--- config.mk ---
export PLATFORM = ihp-sg13g2
export DESIGN_NAME = sd_block_buffer
export DESIGN_NICKNAME = d
export VERILOG_FILES = /design/src/rtl/sd_block_buffer.sv
export SDC_FILE = /design/constraint.sdc
export NUM_CORES = 2
export LEC_CHECK = 0
export BUFFER_PORTS_ARGS = -buffer_cell sg13g2_buf_2
export CAP_MARGIN = 20
export CORE_UTILIZATION = 30
export CTS_CLUSTER_SIZE = 6
export DETAILED_ROUTE_END_ITERATION = 12
export SKIP_LAST_GASP = 1
export SYNTH_ARGS = -nofsm -noshare
export SYNTH_HDL_FRONTEND = slang
export SYNTH_SLANG_ARGS = --single-unit
--- constraint.sdc ---
create_clock -name clk -period 2.5 [get_ports clk]
set_clock_uncertainty 0.15 [all_clocks]
set_input_delay 0.5 -clock clk [delete_from_list [all_inputs] [get_ports clk]]
set_output_delay 0.5 -clock clk [all_outputs]
set_load 0.02 [all_outputs]
--- src/rtl/sd_block_buffer.sv ---
// Single-block (512-byte) read buffer between a memory bus and an SD block reader.
// Optional macro SD_BLOCK_BUFFER_STATS_EN adds a saturating 16-bit miss_count output.
module sd_block_buffer (
  input  logic        clk,
  input  logic        reset,
  input  logic        enable,
  input  logic [23:0] address,
  output logic [7:0]  data_out,
  output logic        busy,
  output logic        rd_req,
  output logic [14:0] rd_block,
  input  logic        rd_byte_valid,
  input  logic [7:0]  rd_byte,
  input  logic        rd_error,
  output logic [7:0]  load_count
`ifdef SD_BLOCK_BUFFER_STATS_EN
  ,
  output logic [15:0] miss_count
`endif
);

  typedef enum logic [1:0] {IDLE, REQUEST, FILL} state_e;

  state_e      state_q, state_d;
  logic        valid_q, valid_d;
  logic [14:0] tag_q, tag_d;
  logic [8:0]  fill_idx_q, fill_idx_d;
  logic [14:0] rd_block_q, rd_block_d;
  logic [7:0]  load_count_q, load_count_d;
  logic        buf_we;
  logic        hit;
  logic [7:0]  buffer_q [512];

`ifdef SD_BLOCK_BUFFER_STATS_EN
  logic [15:0] miss_count_q, miss_count_d;
`endif

  // A hit is only honoured in IDLE so a fill in progress never serves stale data.
  assign hit        = valid_q && (tag_q == address[23:9]) && (state_q == IDLE);
  assign data_out   = hit ? buffer_q[address[8:0]] : 8'h00;
  assign busy       = (enable && !hit) || (state_q != IDLE);
  assign rd_req     = (state_q == REQUEST);
  assign rd_block   = rd_block_q;
  assign load_count = load_count_q;

  always_comb begin
    state_d      = state_q;
    valid_d      = valid_q;
    tag_d        = tag_q;
    fill_idx_d   = fill_idx_q;
    rd_block_d   = rd_block_q;
    load_count_d = load_count_q;
    buf_we       = 1'b0;
`ifdef SD_BLOCK_BUFFER_STATS_EN
    miss_count_d = miss_count_q;
`endif
    case (state_q)
      IDLE: begin
        if (enable && !hit) begin
          rd_block_d = address[23:9];
          valid_d    = 1'b0;
          fill_idx_d = 9'd0;
          state_d    = REQUEST;
`ifdef SD_BLOCK_BUFFER_STATS_EN
          if (miss_count_q != 16'hFFFF) miss_count_d = miss_count_q + 16'd1;
`endif
        end
      end
      REQUEST: state_d = FILL;
      FILL: begin
        // An error wins over a byte arriving in the same cycle.
        if (rd_error) begin
          state_d = IDLE;
        end else if (rd_byte_valid) begin
          buf_we     = 1'b1;
          fill_idx_d = fill_idx_q + 9'd1;
          if (fill_idx_q == 9'd511) begin
            tag_d        = rd_block_q;
            valid_d      = 1'b1;
            load_count_d = load_count_q + 8'd1;
            state_d      = IDLE;
          end
        end
      end
      default: state_d = IDLE;
    endcase
  end

  always_ff @(posedge clk) begin
    if (!reset) begin
      state_q      <= IDLE;
      valid_q      <= 1'b0;
      tag_q        <= 15'd0;
      fill_idx_q   <= 9'd0;
      rd_block_q   <= 15'd0;
      load_count_q <= 8'd0;
    end else begin
      state_q      <= state_d;
      valid_q      <= valid_d;
      tag_q        <= tag_d;
      fill_idx_q   <= fill_idx_d;
      rd_block_q   <= rd_block_d;
      load_count_q <= load_count_d;
    end
  end

  // Buffer storage is deliberately not reset.
  always_ff @(posedge clk) begin
    if (reset && buf_we) buffer_q[fill_idx_q] <= rd_byte;
  end

`ifdef SD_BLOCK_BUFFER_STATS_EN
  always_ff @(posedge clk) begin
    if (!reset) miss_count_q <= 16'd0;
    else        miss_count_q <= miss_count_d;
  end
  assign miss_count = miss_count_q;
`endif

endmodule

==> metrics.csv <==
metric,value,unit
status,"finished, violations left",
violations,"fanout limit, setup timing",
rsz0062_at_grt,true,
gp_congestion,0.4730,
drt_iter0_markers,6519,
seq_area,0.2031,mm2
p_seq_frac,0.514,
hold_viol,0,
ios,70,
setup_viol,8,
drtAntennaViolNets,0,
multi_input_area,0.1353,mm2
pwr-share-clk,0.448,
crit_path_end_kind,primary output,
rows,287,
cp.required,1.85,ns
crit_fanout,8,
netlist_top_cells_area,"dfrbpq_1, mux2_1, mux4_1",
ys_seq_elements,4146,
via_per_inst,6.124,
htree_levels,7,
clock_latency,0.59,ns
power_switching,27.43,mW
drv_fanout,4,
pwr-share-comb,0.038,
relSlewSlack,0.6594,
max_freq,242.4,MHz
antenna_found_initial,22,
internal-power,147.6,mW
syn_area,0.3557,mm2
hp-class,flop to flop,
synth_seq_area_share,0.5710,
core,1.181,mm2
areaGrowthSynthToFinish,26.62,%
routed_wl,839800,um
power.density,388.6,mW/mm2
tritoncts,built,
irDropWorstVdd,10.16,mV
p_leak,49280,nW
drc,0,
fp.dieH,1124,um
yosys.area.top_type,dfrbpq_1,
wl_per_cell,42.26,um
syn_avg_cell_area,27.19,um2
drv_cap,0,
final_util,0.3814,
sw_frac_of_total,0.1567,
synth.most_common_cell,mux2_1,
synth_cells,13090,
n_tap_cell,0,
overflow,0,
synth_top_area_share,0.5710,
synth_common_cells,"mux2_1, dfrbpq_1, mux4_1",
io_buffers,69,
vias,121700,
holdWs,0.1568,ns
design_area,0.4504,mm2
cts_buffers,888,
dp.final_hpwl,638600,um
drt_pass1_iterations,5,
cts-root-buf,buf_16,
layout-drive-gt1-share,0.1343,
drv_slew,0,
final_nets,19860,
grt_pass1_vias,131000,
grt_pass1_wl,1176000,um
place_area,0.4053,mm2
start_kind,input pin,
fin_ws,-1.625,ns
path_clk_slew,0.02,ns
gr-usage-all-layers,0.08309,
cts_sinks,4146,
die_w,1124,um
synth_cell_types,37,
finalCriticalPeriod,4.125,ns
worstSetupPathType,input pin to primary output,
fillers,68610,
worst_slew_pin_slew,0.8539,ns
dp_slack,-2.298,ns
initial_core_util,0.3012,
die-area,1.263,mm2
tns,-10.41,ns
post-route-period-util,1.650,
yosysWarningCount,1,
arrival,3.48,ns
cts_buffer_depth,5,
grt_max_degree,17,
ys.flop_type,dfrbpq_1,
layer usage:
metal	global-route usage	wire, um	vias to the layer above
Metal1	-	-	61520
Metal2	0.1875	415000	57910
Metal3	0.1446	398400	2176
Metal4	0.002424	23870	83
Metal5	0.0007069	2507	-
stage by stage:
stage	power, mW	cells
after global placement	97.08	18850
final	175.0	19870
after CTS	174.9	19850
after global routing	178.1	19870
after detailed placement	97.09	18860
after floorplan	94.73	17230
logic make-up (layout without fill, tap and decap cells):
group	count (synthesis)	after routing	share of synthesized area
muxes	5347	5347	0.3300
DFF	4146	4146	0.5710
buffers and inverters	1625	4265	0.04978
and+or+nand+nor	1378	1378	0.03157
AOI/OAI and AO/OA	566	566	0.01677
xor gates and xnor gates	22	22	0.0008977
other	1	4148	0.00002040
placed cells by master, fill, tap and decap left out, drive strengths merged:
| cell type | netlist | routed |
|---|---|---|
| or3 | 3 | 3 |
| nand4 | 35 | 35 |
| a21oi | 133 | 133 |
| nor4 | 32 | 32 |
| nor3 | 43 | 43 |
| nand3b | 5 | 5 |
| or4 | 5 | 5 |
| a221oi | 106 | 106 |
| and3 | 3 | 3 |
| dfrbpq | 4146 | 4146 |
| nand2 | 654 | 654 |
| mux2 | 4326 | 4326 |
| and2 | 92 | 92 |
| dlygate4sd3 | 0 | 23 |
| a21o | 18 | 18 |
| o21ai | 202 | 202 |
| or2 | 15 | 15 |
| inv | 29 | 29 |
| and4 | 5 | 5 |
| mux4 | 1021 | 1021 |
| nand3 | 96 | 96 |
| buf | 1596 | 4213 |
| nor2 | 178 | 178 |
| a22oi | 107 | 107 |
| nor2b | 27 | 27 |
| nand2b | 185 | 185 |
| xor2 | 16 | 16 |
| xnor2 | 6 | 6 |
| tiehi | 1 | 4146 |
| antennanp | 0 | 2 |
layout make-up:
class                   instances  share of cell area
flip-flops and latches       4146              0.4509
inverters                      29           0.0003706
tie cells                    4146             0.06680
multi-input cells            7313              0.3003
clock buffers                 939             0.09456
repair buffers               3297             0.08703
diodes                          2          0.00002417
flip-flops by register name, indices dropped and copies added (netlist names):
signal,count
rd_block,15
load_count,8
buffer_q,4096
state_q,2
valid_q,1
tag_q,15
fill_idx_q,9
final timing paths:
check / from / to / slack (ns) / depth (start not counted)
hold reg to reg: tag_q[14]$_SDFFE_PN0P_ / tag_q[14]$_SDFFE_PN0P_ / 0.16 / 2
hold / removal: tag_q[14]$_SDFFE_PN0P_ / tag_q[14]$_SDFFE_PN0P_ / 0.16 / 2
setup / recovery: address[2] / data_out[3] / -1.63 / 16
setup reg to reg: state_q[0]$_SDFFE_PN0P_ / buffer_q[191][2]$_DFFE_PP_ / 0.12 / 9
timing repair:
action	4_1_cts	5_1_grt
hold buffers	23	0
gates resized for setup	132	96
endpoints found under the hold margin	39	0
setup buffers	37	33
pin swaps	51	61
setup endpoints to repair	9	208
critical path, cell delays in order:
cell and delay, ns:
buf_8 0.07, buf_8 0.10, buf_16 0.10, buf_16 0.08
mux4_1 0.20, nand2b_1 0.08, o21ai_1 0.09, buf_2 0.12
a221oi_1 0.18, a21oi_2 0.09, nor3_2 0.27, a221oi_1 0.36
buf_8 0.16, a221oi_1 0.67, buf_4 0.29, buf_8 0.09
power by group through the flow:
stage / Combinational [mW] / Clock, mW / Sequential (mW)
after floorplan: 4.05 / 0 / 90.7
after global placement: 6.40 / 0 / 90.7
after detailed placement: 6.40 / 0 / 90.7
after CTS: 6.52 / 78.3 / 90.0
after global routing: 7.12 / 81.0 / 90.0
final: 6.69 / 78.3 / 90.0
Note: power is estimated with default switching activity, not from simulation.
